===== src/rtl/vector_merge_pipeline.sv =====
// Multi-beat vector merge/move unit: streams a register group as DATA_WIDTH-bit beats,
// applying vstart, vl, the v0 mask and the tail policy element by element.
module vector_merge_pipeline #(
    parameter int DATA_WIDTH = 64,
    parameter int MAX_BEATS  = 8,
    parameter int MASK_WIDTH = DATA_WIDTH*MAX_BEATS/8
) (
    input  logic                          clock,
    input  logic                          reset,
    input  logic                          cmd_valid,
    output logic                          cmd_ready,
    input  logic [1:0]                    cmd_sew,
    input  logic [1:0]                    cmd_mode,
    input  logic                          cmd_tail_agnostic,
    input  logic [$clog2(MASK_WIDTH):0]   cmd_vl,
    input  logic [$clog2(MASK_WIDTH)-1:0] cmd_vstart,
    input  logic [$clog2(MAX_BEATS):0]    cmd_num_beats,
    input  logic [63:0]                   cmd_scalar,
    input  logic [MASK_WIDTH-1:0]         cmd_v0,
    input  logic                          op_valid,
    output logic                          op_ready,
    input  logic [DATA_WIDTH-1:0]         vs2,
    input  logic [DATA_WIDTH-1:0]         vs1,
    input  logic [DATA_WIDTH-1:0]         old_vd,
    output logic                          vd_valid,
    input  logic                          vd_ready,
    output logic [DATA_WIDTH-1:0]         vd,
    output logic                          done
);
    localparam int VLW   = $clog2(MASK_WIDTH) + 1;
    localparam int VSW   = $clog2(MASK_WIDTH);
    localparam int NBW   = $clog2(MAX_BEATS) + 1;
    localparam int BYTES = DATA_WIDTH / 8;

    localparam logic [1:0] M_VVM = 2'd0, M_VXM = 2'd1, M_VMV_V = 2'd2, M_VMV_X = 2'd3;

    typedef enum logic [1:0] {S_IDLE, S_RUN, S_WAIT, S_FINISH} state_t;

    state_t                r_state, w_next;
    logic [1:0]            r_sew, r_mode;
    logic                  r_ta;
    logic [VLW-1:0]        r_vl;
    logic [VSW-1:0]        r_vstart;
    logic [NBW-1:0]        r_nb, r_beat;
    logic [7:0][7:0]       r_scalar;
    logic [MASK_WIDTH-1:0] r_v0;
    logic [DATA_WIDTH-1:0] r_vd;
    logic                  r_vd_valid, r_done;
    logic                  w_op_ready, w_op_acc, w_cmd_acc;
    logic [BYTES-1:0][7:0] w_res;

    assign cmd_ready  = (r_state == S_IDLE);
    assign w_cmd_acc  = cmd_ready && cmd_valid;
    assign w_op_ready = (r_state == S_RUN) && (!r_vd_valid || vd_ready);
    assign w_op_acc   = op_valid && w_op_ready;
    assign op_ready   = w_op_ready;
    assign vd_valid   = r_vd_valid;
    assign vd         = r_vd;
    assign done       = r_done;

    always_ff @(posedge clock or posedge reset) begin
        if (reset) r_state <= S_IDLE;
        else       r_state <= w_next;
    end

    always_comb begin
        w_next = r_state;
        case (r_state)
            S_IDLE: begin
                // Empty body: skip straight to completion without touching the operand stream
                if (cmd_valid)
                    w_next = (cmd_vl == '0 || {1'b0, cmd_vstart} >= cmd_vl) ? S_FINISH : S_RUN;
            end
            S_RUN:    if (w_op_acc && r_beat == r_nb - NBW'(1)) w_next = S_WAIT;
            S_WAIT:   if (r_vd_valid && vd_ready) w_next = S_FINISH;
            S_FINISH: w_next = S_IDLE;
            default:  w_next = S_IDLE;
        endcase
    end

    always_ff @(posedge clock or posedge reset) begin
        if (reset) begin
            r_sew      <= '0;
            r_mode     <= '0;
            r_ta       <= 1'b0;
            r_vl       <= '0;
            r_vstart   <= '0;
            r_nb       <= '0;
            r_scalar   <= '0;
            r_v0       <= '0;
            r_beat     <= '0;
            r_vd       <= '0;
            r_vd_valid <= 1'b0;
            r_done     <= 1'b0;
        end else begin
            r_done <= (w_next == S_FINISH);
            if (w_cmd_acc) begin
                r_sew    <= cmd_sew;
                r_mode   <= cmd_mode;
                r_ta     <= cmd_tail_agnostic;
                r_vl     <= cmd_vl;
                r_vstart <= cmd_vstart;
                r_nb     <= cmd_num_beats;
                r_scalar <= cmd_scalar;
                r_v0     <= cmd_v0;
                r_beat   <= '0;
            end else if (w_op_acc) begin
                r_beat <= r_beat + NBW'(1);
            end
            if (w_op_acc) begin
                r_vd       <= w_res;
                r_vd_valid <= 1'b1;
            end else if (vd_ready) begin
                r_vd_valid <= 1'b0;
            end
        end
    end

    // Each byte resolves its element index from its absolute byte position in the group
    for (genvar j = 0; j < BYTES; j++) begin : g_byte
        localparam logic [2:0] JL = 3'(j % 8);
        logic [VLW-1:0] w_bidx, w_idx;
        logic [2:0]     w_sb;
        logic           w_m;
        logic [7:0]     w_b;

        always_comb begin
            w_bidx = VLW'(r_beat) * VLW'(BYTES) + VLW'(j);
            w_idx  = w_bidx >> r_sew;
            w_m    = r_v0[w_idx[VSW-1:0]];
            case (r_sew)
                2'd0:    w_sb = 3'd0;
                2'd1:    w_sb = JL & 3'b001;
                2'd2:    w_sb = JL & 3'b011;
                default: w_sb = JL;
            endcase
            if (w_idx < {1'b0, r_vstart}) begin
                w_b = old_vd[j*8 +: 8];
            end else if (w_idx < r_vl) begin
                case (r_mode)
                    M_VVM:   w_b = w_m ? vs1[j*8 +: 8] : vs2[j*8 +: 8];
                    M_VXM:   w_b = w_m ? r_scalar[w_sb] : vs2[j*8 +: 8];
                    M_VMV_V: w_b = vs1[j*8 +: 8];
                    default: w_b = r_scalar[w_sb];
                endcase
            end else begin
                w_b = r_ta ? 8'hFF : old_vd[j*8 +: 8];
            end
        end

        assign w_res[j] = w_b;
    end
endmodule

===== config.mk =====
export PLATFORM = ihp-sg13g2
export DESIGN_NAME = vector_merge_pipeline
export DESIGN_NICKNAME = d
export VERILOG_FILES = /design/src/rtl/vector_merge_pipeline.sv
export SDC_FILE = /design/constraint.sdc
export NUM_CORES = 1
export LEC_CHECK = 0
export ABC_AREA = 1
export BUFFER_PORTS_ARGS = -buffer_cell sg13g2_buf_2
export CAP_MARGIN = 20
export CORE_MARGIN = 20
export CORE_UTILIZATION = 63
export DETAILED_ROUTE_END_ITERATION = 8
export PLACE_DENSITY = 0.95
export SYNTH_ARGS = -nofsm -noshare
export SYNTH_HDL_FRONTEND = slang
export SYNTH_SLANG_ARGS = --single-unit

===== constraint.sdc =====
create_clock -name clock -period 9.95 [get_ports clock]
set_clock_uncertainty 0.05 [all_clocks]
set_input_delay 0 -clock clock [delete_from_list [all_inputs] [get_ports clock]]
set_output_delay 0 -clock clock [all_outputs]
set_load 0.01 [all_outputs]

# Yosys cells after proc, flatten, opt, wreduce, memory -nomap -nowiden
# Index checks and enable logic that the tools add are counted.
[word_totals]
regBits = 222
in_bits = 347
word_cells = 189
[op_classes]
add_sub_neg = 9
magnitude_cmp = 32
eq_ne = 9
shifts = 8
mux = 94
reduce_logical = 17
[ops]
columns = ["operator", "count"]
rows = [
  ["$mux 8", 47],
  ["$pmux 8 s3", 8],
  ["$bmux 8 s3", 7],
  ["$lt 6x7->1 const B", 8],
  ["$lt 7x6->1", 8],
  ["$lt 7x7->1", 8],
  ["$shr 7x2->7", 8],
  ["$bmux 1 s6", 8],
  ["$add 7x3->7 const B", 4],
  ["$lt 3x4->1 const B", 7],
  ["$add 7x2->7 const B", 2],
  ["$pmux 3 s2", 2],
  ["$mux 1", 11],
  ["$eq 2x2->1 const B", 5],
  ["$mux 2", 5],
  ["$pmux 3 s3", 1],
  ["$mux 4", 2],
  ["$pmux 2 s4", 1],
  ["$add 7x1->7 const B", 1],
  ["$ge 6x7->1", 1],
  ["$logic_not 7->1", 1],
  ["$eq 2x1->1 const B", 3],
  ["$logic_not 2->1", 3],
  ["$logic_and 1x1->1", 5],
  ["other kinds (10)", 13],
]

# Logic depth before layout (Yosys ltp)
# Gate-level depths: netlist of run 1.
[logic_depth]
depth_word = 9
ltp_mapped = 24
ltp_nobuf = 19

# Worst setup path before layout of run 1
# Ideal clock, no wire load.
[synth_timing]
path_type = "flip-flop to flip-flop"
start = "register r_sew[1]"
end = "register r_vd[12], in the netlist vd[12]"
setup_time_ns = 0.118
t_arrival_ns = 1.619
t_required_ns = 9.782
path_slack_ns = 8.164
path_stages_with_launch = 20
path_buffers = 6
path_cell_list = "dfrbpq_1 -> buf_8 -> inv_4 -> buf_8 -> nor3_1 -> a21oi_2 -> buf_2 -> a22oi_1 -> inv_1 -> nor3_2 -> buf_4 -> a21oi_1 -> buf_4 -> and2_1 -> or2_1 -> buf_4 -> nor2b_1 -> nand3_1 -> nand2b_2 -> nand2_2"
[synth_between]
elab_chain_cells = 8
elab_cells_between_ends = 14
[synth_lines]
columns = ["element", "line", "source"]
rows = [
  ["start, declared", "40", "logic [1:0] r_sew, r_mode;"],
  ["start signal, assigned", "98", "r_sew <= cmd_sew;"],
  ["branches (longest 7 deep; another with $mux 8)", "-", ""],
  ["$mux 8 *", "137", "if (w_idx < {1'b0, r_vstart}) begin"],
  ["end signal, assigned", "111", "r_vd <= w_res;"],
  ["end, declared", "47", "logic [DATA_WIDTH-1:0] r_vd;"],
]
# Every way passes the cells marked *. The select of a mux whose other input is x is not followed.
# A chain may end at the register's enable or synchronous reset.

# Final worst setup path of run 1
[layout_timing]
start = "register r_sew[0]"
end = "register r_vd[42], in the netlist vd[42]"
[layout_between]
elab_chain_cells = 9
elab_cells_between_ends = 17
[layout_lines]
columns = ["element", "line"]
rows = [
  ["branches (longest 8 deep; another with $mux 8)", "-"],
  ["$mux 8 *", "137"],
]
# Marked as above.

==> results of run 1 <==
## placed cells by master (no fill, tap or decap)
master / count
a21o_1: 22
a21oi_1: 227
a21oi_2: 6
a221oi_1: 3
a22oi_1: 71
and2_1: 29
buf_1: 271
buf_16: 28
buf_2: 414
buf_8: 5
dfrbpq_1: 222
dlygate4sd3_1: 240
inv_1: 171
inv_2: 9
inv_4: 11
inv_8: 3
mux2_1: 83
nand2_1: 802
nand2_2: 104
nand2b_1: 17
nand2b_2: 6
nand3_1: 416
nand3b_1: 2
nand4_1: 2
nor2_1: 152
nor2_2: 5
nor2b_1: 51
nor3_1: 10
nor3_2: 1
o21ai_1: 136
or2_1: 1
xnor2_1: 5
## logic make-up after synthesis
kind of cell	after synthesis
AO/OA/AOI/OAI	465
XOR/XNOR	5
buffers and inverters	438
flip-flops	222
multiplexers	83
AND/OR/NAND/NOR	1598
## worst min-delay path, delay by kind of cell
kind	cells	cell delay [ns]
simple gates	6	0.26
buf+inv	1	0.06
## registers in the layout, summed over array words and instances, names as in the netlist
signal    cells
r_ta          1
r_state       2
r_mode        2
r_scalar     64
r_vl          7
vd           64
r_sew         2
r_nb          4
r_vstart      6
r_beat        4
vd_valid      1
done          1
r_v0         64
## area by class of cell
| class | instances | area [sq um] |
|---|---|---|
| multi-input combinational | 2151 | 19100 |
| sequential | 222 | 10900 |
| fill | 2026 | 10700 |
| timing repair buffer | 925 | 9640 |
| clock buffer | 33 | 1390 |
| inverter | 193 | 1160 |
| clock inverter | 1 | 7.26 |
## worst max path at each step
| stage | from | to | slack (ns) | depth (start not counted) |
|---|---|---|---|---|
| 5_1_grt | r_sew[0] | vd[42] | 5.96 | 22 |
| 2_1_floorplan | reset | done | 5.93 | 1 |
| 4_1_cts | r_sew[0] | vd[37] | 6.45 | 21 |
| 3_3_place_gp | r_sew[0] | vd[38] | 6.95 | 20 |
| 6_report | r_sew[0] | vd[42] | 6.16 | 22 |
| 3_5_place_dp | r_sew[0] | vd[36] | 6.79 | 20 |
## per-stage QoR
stage,utilization,std cells,setup WS [ns],instance area (sq um)
floorplan,-,2811,5.93,34200
global placement,0.698,3251,6.95,36800
detailed placement,0.698,3251,6.79,36800
CTS,0.798,3525,6.45,42100
global route,0.798,3525,5.96,42100
finish,0.798,3525,6.16,42100
## synthesized netlist by cell type, drive strengths merged, types with 29 or more instances
cell    count
nand2     906
nand3     416
buf       245
a21oi     233
dfrbpq    222
inv       193
nor2      157
o21ai     136
mux2       83
a22oi      71
nor2b      51
and2       29
## per-layer routing
| layer | share of wire | up-vias | global-route usage | wire [um] |
|---|---|---|---|---|
| Metal4 | 0.20 | 266 | 0.0782 | 24400 |
| Metal5 | 0.018 | - | 0.00182 | 2190 |
| Metal1 | - | 10800 | - | - |
| Metal2 | 0.39 | 11300 | 0.493 | 49300 |
| Metal3 | 0.39 | 3102 | 0.303 | 49000 |
## timing repair
action                                 CTS  global route
hold buffers                           240             0
endpoints found under the hold margin  220             0
resized for setup                        0             0
==> results.md, run 1 <==
* Cell family with most CP delay: simple AND/OR/NAND/NOR gates
* Mux cell area share after synthesis at 0.0440
* Worst path max stage delay at 0.42 ns
* Hold Path Cell Cnt at 7
* Worst path slowest cell: dlygate4sd3_1
* Minimum clock period at 3.79 ns
* RSZ-0062 raised after global routing: false
* FP Rows at 60
* CTS root buf: buf_8
* DR vias/cell at 7.23
* Hold Worst Slack at 0.0189 ns
* Worst R2R Start: r_sew[0]
* N_diodes at 0
* Global-route wire length before repair at 179 mm
* Slew HR at 0.771
* CTS tree: built
* Syn_nets at 3158
* Initial Util at 0.648
* Hold Crit Endpoint: vd[10]
* Initial antenna violation count at 0
* CTS H-tree depth at 2
* CTS clock-pin slew for the worst setup and hold paths at 0.03 ns
* Register area share after synthesis at 0.318
* Die Area at 74500 sq um
* Crit path DAT at 3.93 ns
* Yosys Warn Count at 1
* Area delta synth->final at 23.2%
* Cell variety after synth at 32
* Main synth FF type: dfrbpq_1
* Outcome: completed
* Placer Congestion at 0.655
* Worst setup SP type: flip-flop
* Simple-Gate Fraction of Synth Area at 0.380
* Largest net degree at the start of global routing at 9
* Max-fanout violation count at 0
* IO Count at 415
* Worst endpoint required time at 10.08 ns
* Total gr overflow at 0
* CP Class: flip-flop to flip-flop
* Crit-path cells: buf_1 > nor2_2 > inv_4 > buf_1 > nand2_2 > buf_1 > buf_1 > nand2_1 > nand3_1 > nand3_1 > a21oi_1 > nand2_1 > nand3_1 > nand2_2 > buf_1 > nand2_2 > nand2_1 > nand2_1 > nand3_1 > nand2_1 > dlygate4sd3_1 > nand2_1
* Vias in the first global route at 23.0k
* DRC Markers at 0
* Count of final max-slew check failures at 0
* Period utilization at 0.381
* Vias at 25.5k
* Main combinational cell family by area after synthesis: simple AND/OR/NAND/NOR gates
* Hold path start: vs2[10]
* Fraction of the mapped netlist area in compound gates at 0.131
* Min-Delay Path Class: primary input to flip-flop
* Worst-Skew Late Latency at 0.32 ns
* Mapped cell area at 34200 sq um
* Setup violators final at 0
* Drt wl/cell at 35.5 um
* IO Port Bufs at 414
* CTS Sinks at 222
* Synth Instances at 2811
* Share of cells above drive strength 1 at 0.168
* Final #Nets at 3873
* Post-route ant nets at 0
* Max Root-Sink Buffers at 3
* Largest area contributor in the netlist: dfrbpq_1
* Die H at 273 um
* Max_cap viols at 0
* Worst-path fanout max at 8
* Die X-Extent at 273 um
* Post-synthesis average cell area at 12.2 sq um
* DR iter-0 viols at 3199
* CP Capture Type: flip-flop
* Final count of hold timing violations at 0
* Routed wire length at 125 mm
* CTS buffer count at 33
* GRT Util Overall at 0.212
* Post-synthesis xor/xnor area fraction at 0.00212
* Reg2reg end: vd[42]
* Yosys reg bits at 222
* Pre-antenna DRT Iters at 6
* Fmax at 264 MHz
* Yosys top cell area share at 0.318
* Setup TNS at 0 ns
* Worst slew pin tran at 0.575 ns
* CP most frequent cell: nand2_1
* Setup Buffers After CTS at 0
* Reg2Reg Setup Slack at 6.16 ns
* Buf/Inv on CP at 7
* TAP cells at 0
* Worst Reg-to-Reg Cells at 22
* Area contributors post-synth: dfrbpq_1 (32%), nand2_1 (17%), nand3_1 (11%)
* Post-DP HPWL at 86.6 mm
* Core region area at 52800 sq um
Power of run 1 is left out: the tool's default activity adds up to more than one toggle a clock period on the data nets, which glitch-free logic cannot reach.
==> run 2, diff against run 1 <==
--- a/config.mk
+++ b/config.mk
@@ -9,9 +9,9 @@
 export BUFFER_PORTS_ARGS = -buffer_cell sg13g2_buf_2
 export CAP_MARGIN = 20
 export CORE_MARGIN = 20
-export CORE_UTILIZATION = 63
+export CORE_UTILIZATION = 58
 export DETAILED_ROUTE_END_ITERATION = 8
-export PLACE_DENSITY = 0.95
+export PLACE_DENSITY = 0.9
 export SYNTH_ARGS = -nofsm -noshare
 export SYNTH_HDL_FRONTEND = slang
 export SYNTH_SLANG_ARGS = --single-unit
==> constraint.sdc (replaced) <==
create_clock -name clock -period 3.5 [get_ports clock]
set_clock_uncertainty 0.05 [all_clocks]
set_input_delay 0 -clock clock [delete_from_list [all_inputs] [get_ports clock]]
set_output_delay 0 -clock clock [all_outputs]
set_load 0.01 [all_outputs]
==> results.md, run 2 (same netlist as run 1, synthesis figures left out) <==
* Vias at 24.5k (-3.8%)
* GRT Util Overall at 0.188 (-0.0241)
* Worst R2R Start: r_sew[0]
* Worst-Skew Late Latency at 0.32 ns (about the same)
* Worst Reg-to-Reg Cells at 23 (+4.5%)
* Crit path DAT at 3.51 ns (-0.42 ns)
* Post-Place Cells at 3259 (+0.25%)
* Worst setup margin at 0.124 ns (-6.03 ns)
* Min-Delay Path Class: primary input to flip-flop
* Core region area at 57700 sq um (+9.3%)
* Final-layout fill cell count at 2501 (+23%)
* Pre-antenna DRT Iters at 5 (-1)
* CTS Sinks at 222 (unchanged)
* Initial Util at 0.593 (-0.0553)
* Vias in the first global route at 22.4k (-2.2%)
* Slew HR at 0.779 (+0.00803)
* Die X-Extent at 283 um (+3.6%)
* Dpl ws at 0.559 ns (-6.23 ns)
* IO Count at 415 (unchanged)
* Initial antenna violation count at 0 (unchanged)
* CP Capture Type: flip-flop
* Final count of hold timing violations at 0 (unchanged)
* Worst-path fanout max at 8 (unchanged)
* Worst setup path endpoint: vd[42]
* Minimum clock period at 3.38 ns (-0.418 ns)
* Worst slew pin tran at 0.555 ns (-0.0201 ns)
* Setup TNS at 0 ns (unchanged)
* TAP cells at 0 (unchanged)
* Worst endpoint required time at 3.63 ns (-6.45 ns)
* Global-route wire length before repair at 173 mm (-3.3%)
* DRC Markers at 0 (unchanged)
* Worst setup SP type: flip-flop
* Routed wire length at 120 mm (-4.1%)
* Post-DP HPWL at 86.9 mm (+0.38%)
* CP startpoint: r_sew[0]
* Placer Congestion at 0.642 (-2.1%)
* Most common cell after layout, fill and taps aside: nand2_1
* Die Area at 80000 sq um (+7.3%)
* Period utilization at 0.965 (+0.583)
* Area of the multi-input gates at 19100 sq um (about the same)
* Area delta synth->final at 24.1%
* DR iter-0 viols at 2760 (-14%)
* CTS H-tree depth at 2 (unchanged)
* CP Class: flip-flop to flip-flop
* Setup violators final at 0 (unchanged)
* Reg2Reg Setup Slack at 0.12 ns (-6.03 ns)
* Total gr overflow at 0 (unchanged)
* Max Root-Sink Buffers at 3 (unchanged)
* Count of final max-slew check failures at 0 (unchanged)
* DR vias/cell at 6.90 (-4.5%)
* IO Port Bufs at 414 (unchanged)
* Most frequent cells in the layout: nand2_1 (798), buf_2 (420), nand3_1 (416), buf_1 (280), dlygate4sd3_1 (245)
* Post-route ant nets at 0 (unchanged)
* Max-fanout violation count at 0 (unchanged)
* Share of cells above drive strength 1 at 0.172 (+0.00356)
* Final #Nets at 3899 (+0.67%)
* Hold Worst Slack at 0.0258 ns (+0.00685 ns)
* FP Rows at 63 (+5.0%)
* Largest net degree at the start of global routing at 9 (unchanged)
* Register area at 10900 sq um (unchanged)
* N_diodes at 0 (unchanged)
* CTS root buf: buf_8
* Max_cap viols at 0 (unchanged)
* Reg2reg end: vd[42]
* CTS buffer count at 33 (unchanged)
* Drt wl/cell at 33.8 um (-4.8%)
* Die H at 283 um (+3.6%)
* Outcome: completed
* CTS tree: built
* Cell Count, Final, Fillers Out at 3551 (+0.74%)
* Fmax at 296 MHz (+12%)
* CTS clock-pin slew for the worst setup and hold paths at 0.03 ns (about the same)
==> run 2: changes by cell type in the layout (fill, tap and decap cells not counted), sizes merged <==
cell	delta
buf	+21
dlygate4sd3	+5
==> run 2: worst min-delay path by stage <==
stage	start	end	slack, ns	cells past startpoint
5_1_grt	vs2[32]	vd[32]	0.02	7
2_1_floorplan	cmd_vl[1]	r_vl[1]	0.06	2
6_report	vs2[0]	vd[0]	0.03	7
4_1_cts	vs2[39]	vd[39]	0.001	7
3_5_place_dp	cmd_v0[26]	r_v0[26]	0.13	3
3_3_place_gp	cmd_v0[26]	r_v0[26]	0.13	3
==> run 2: per-layer routing <==
layer	share of wire	track usage	wire length [um]	up-vias
Metal3	0.41	0.278	49700	2522
Metal5	0.0096	0.00205	1150	-
Metal1	-	-	-	10800
Metal2	0.41	0.442	49200	11000
Metal4	0.17	0.0514	19800	135
==> run 2: layout make-up <==
cell class / instances / share of cell area
clock buffers: 33 / 0.0327
flip-flops and latches: 222 / 0.256
repair buffers: 951 / 0.234
multi-input cells: 2151 / 0.450
clock inverters: 1 / 0.000171
inverters: 193 / 0.0274
==> run 2: per-stage QoR <==
step / instance area [sq um] / util
after global placement: 36900 / 0.639
after CTS: 42300 / 0.733
after detailed placement: 36900 / 0.639
after floorplan: 34200 / -
final: 42400 / 0.735
after global routing: 42400 / 0.735
==> run 2: what timing repair did <==
action / CTS / global route
gates resized for setup: 0 / 6
hold buffers: 245 / 0
setup endpoints to repair: 0 / 24
setup buffers: 0 / 13
endpoints found under the hold margin: 218 / 0
==> run 2: worst max-delay path, stage by stage (launching register included) <==
cell and delay, ns:
dfrbpq_1 0.29, buf_2 0.20, nand2_2 0.08, nand2_2 0.06, nand2_2 0.12, nand2_1 0.15, buf_1 0.17, buf_1 0.18
nand2_1 0.09, nand3_1 0.06, nand3_1 0.19, a21oi_1 0.12, nand2_1 0.11, nand3_1 0.08, buf_4 0.13, nand2_2 0.12
buf_1 0.19, nand2_2 0.07, nand2_1 0.07, nand2_1 0.06, nand3_1 0.11, nand2_1 0.06, dlygate4sd3_1 0.40, nand2_1 0.10
Power of run 2 is left out for the same reason.
==> run 3, diff against run 2 <==
--- a/config.mk
+++ b/config.mk
@@ -11,7 +11,7 @@
 export CORE_MARGIN = 20
 export CORE_UTILIZATION = 58
 export DETAILED_ROUTE_END_ITERATION = 8
-export PLACE_DENSITY = 0.9
+export PLACE_DENSITY = 0.93
 export SYNTH_ARGS = -nofsm -noshare
 export SYNTH_HDL_FRONTEND = slang
 export SYNTH_SLANG_ARGS = --single-unit
==> results.md, run 3 (same netlist as run 1, synthesis figures left out) <==
* Worst setup margin at 0.0374 ns (-0.0864 ns)
* CTS clock-pin slew for the worst setup and hold paths at 0.03 ns (about the same)
* DRC Markers at 0 (unchanged)
* Outcome: completed
* Cell family with most CP delay: buffers and inverters
* IO Count at 415 (unchanged)
* CP Class: flip-flop to flip-flop
* Buf/Inv on CP at 8 (+2)
* Wire length on Metal4 at 20.2 mm (+1.7%)
* CTS H-tree depth at 2 (unchanged)
* Worst-Skew Late Latency at 0.32 ns (about the same)
* Metal3 wire len at 50.0 mm (+0.66%)
* Fin util at 0.736 (about the same)
* Initial Util at 0.593 (unchanged)
* DR iter-0 viols at 2655 (-3.8%)
* Total gr overflow at 0 (unchanged)
* Dpl ws at 0.530 ns (-0.0288 ns)
* Max Root-Sink Buffers at 3 (unchanged)
* CTS tree: built
* CP most frequent cell: nand3_1
* TAP cells at 0 (unchanged)
* Worst slew pin tran at 0.554 ns (-0.00136 ns)
* N_diodes at 0 (unchanged)
* Die Area at 80000 sq um (unchanged)
* Worst endpoint required time at 3.65 ns (+0.02 ns)
* Largest net degree at the start of global routing at 9 (unchanged)
* FP Rows at 63 (unchanged)
* Final count of hold timing violations at 0 (unchanged)
* Post-route ant nets at 0 (unchanged)
* Uppermost routed layer: Metal5
* DR vias/cell at 6.97 (+0.96%)
* Period utilization at 0.989 (+0.0247)
* Crit-path cells: buf_2 > inv_4 > nand2_2 > nand3_1 > buf_1 > nand2_2 > buf_1 > buf_1 > nand3_1 > a21o_1 > nand3_1 > nand3_1 > nand2_1 > buf_1 > buf_1 > nand3_1 > nand2_1 > nand2_1 > nand3_1 > nand2_1 > dlygate4sd3_1 > nand2_1
* Placer Congestion at 0.639 (-0.36%)
* CTS buffer count at 33 (unchanged)
* DRT Metal2 WL at 49.0 mm (-0.43%)
* Die X-Extent at 283 um (unchanged)
* Max_cap viols at 0 (unchanged)
* Vias at 24.8k (+1.1%)
* Most frequent cells in the layout: nand2_1 (799), buf_2 (422), nand3_1 (416), buf_1 (286), dlygate4sd3_1 (243)
* CTS root buf: buf_8
* Worst path slowest cell: dlygate4sd3_1
* Routed wire length at 120 mm (+0.46%)
* CTS Sinks at 222 (unchanged)
* Drt wl/cell at 33.9 um (+0.29%)
* Minimum clock period at 3.46 ns (+0.0864 ns)
* Final #Nets at 3905 (+0.15%)
* Setup TNS at 0 ns (unchanged)
* Global-route wire length before repair at 172 mm (-0.53%)
* Pre-antenna DRT Iters at 6 (+1)
* Worst-path fanout max at 8 (unchanged)
* Count of final max-slew check failures at 0 (unchanged)
* Slew HR at 0.779 (about the same)
* Worst path max stage delay at 0.40 ns (about the same)
* GRT Util Overall at 0.186 (-0.00192)
* Area delta synth->final at 24.2% (about the same)
* Fmax at 289 MHz (-2.5%)
* Min-Delay Path Class: primary input to flip-flop
* Most common cell after layout, fill and taps aside: nand2_1
* Die H at 283 um (unchanged)
* Vias in the first global route at 22.4k (-0.053%)
* Core region area at 57700 sq um (unchanged)
* Worst setup SP type: flip-flop
* Max-fanout violation count at 0 (unchanged)
* Setup violators final at 0 (unchanged)
* IO Port Bufs at 414 (unchanged)
* Crit path DAT at 3.61 ns (+0.10 ns)
* Share of cells above drive strength 1 at 0.171 (about the same)
* Post-DP HPWL at 86.7 mm (-0.20%)
* CP Capture Type: flip-flop
* Initial antenna violation count at 0 (unchanged)
-- run 3: cell types whose count changed in the layout (fill, tap and decap cells not counted) --
| cell | change |
|---|---|
| buf_2 | +2 |
| buf_1 | +6 |
| nand2_2 | -1 |
| dlygate4sd3_1 | -2 |
| nand2_1 | +1 |
-- run 3: cell type report --
class / count / area (sq um)
fill: 2463 / 15300
multi-input combinational: 2151 / 19100
clock buffer: 33 / 1390
sequential: 222 / 10900
inverter: 193 / 1160
timing repair buffer: 957 / 9960
clock inverter: 1 / 7.26
-- run 3: stage by stage --
| stage | cells | area (sq um) | hold slack [ns] |
|---|---|---|---|
| after floorplan | 2811 | 34200 | 0.0608 |
| after global placement | 3263 | 36900 | 0.128 |
| after detailed placement | 3263 | 36900 | 0.130 |
| after CTS | 3540 | 42300 | 0.000531 |
| after global routing | 3557 | 42500 | 0.0107 |
| final | 3557 | 42500 | 0.0158 |
-- run 3: final timing paths --
| path | from | end | slack [ns] | cells after the start |
|---|---|---|---|---|
| max | r_sew[0] | vd[32] | 0.04 | 22 |
| min in group asynchronous | reset | r_v0[46] | 0.30 | 3 |
| max in group asynchronous | reset | r_scalar[55] | 1.84 | 8 |
| min reg2reg | vd[52] | vd[52] | 0.24 | 2 |
| min | vs2[25] | vd[25] | 0.02 | 7 |
| max reg2reg | r_sew[0] | vd[32] | 0.04 | 22 |
-- run 3: worst min-delay path, cell delays in order --
cell and delay, ns:
buf_2 0.06, nand2_2 0.05, nand2_1 0.03, nand2_1 0.04, nand3_1 0.04, nand2_1 0.04
nand2_1 0.04
-- run 3: per-layer routing --
metal / vias to the layer above / global-route usage
Metal1: 10800 / -
Metal2: 11200 / 0.434
Metal3: 2579 / 0.277
Metal4: 177 / 0.0531
Metal5: - / 0.00222
-- run 3: what timing repair did --
action	CTS	global route
endpoints found under the hold margin	220	0
setup buffers	0	17
hold buffers	243	0
resized for setup	0	5
setup endpoints to repair	0	13
Power of run 3 is left out for the same reason.
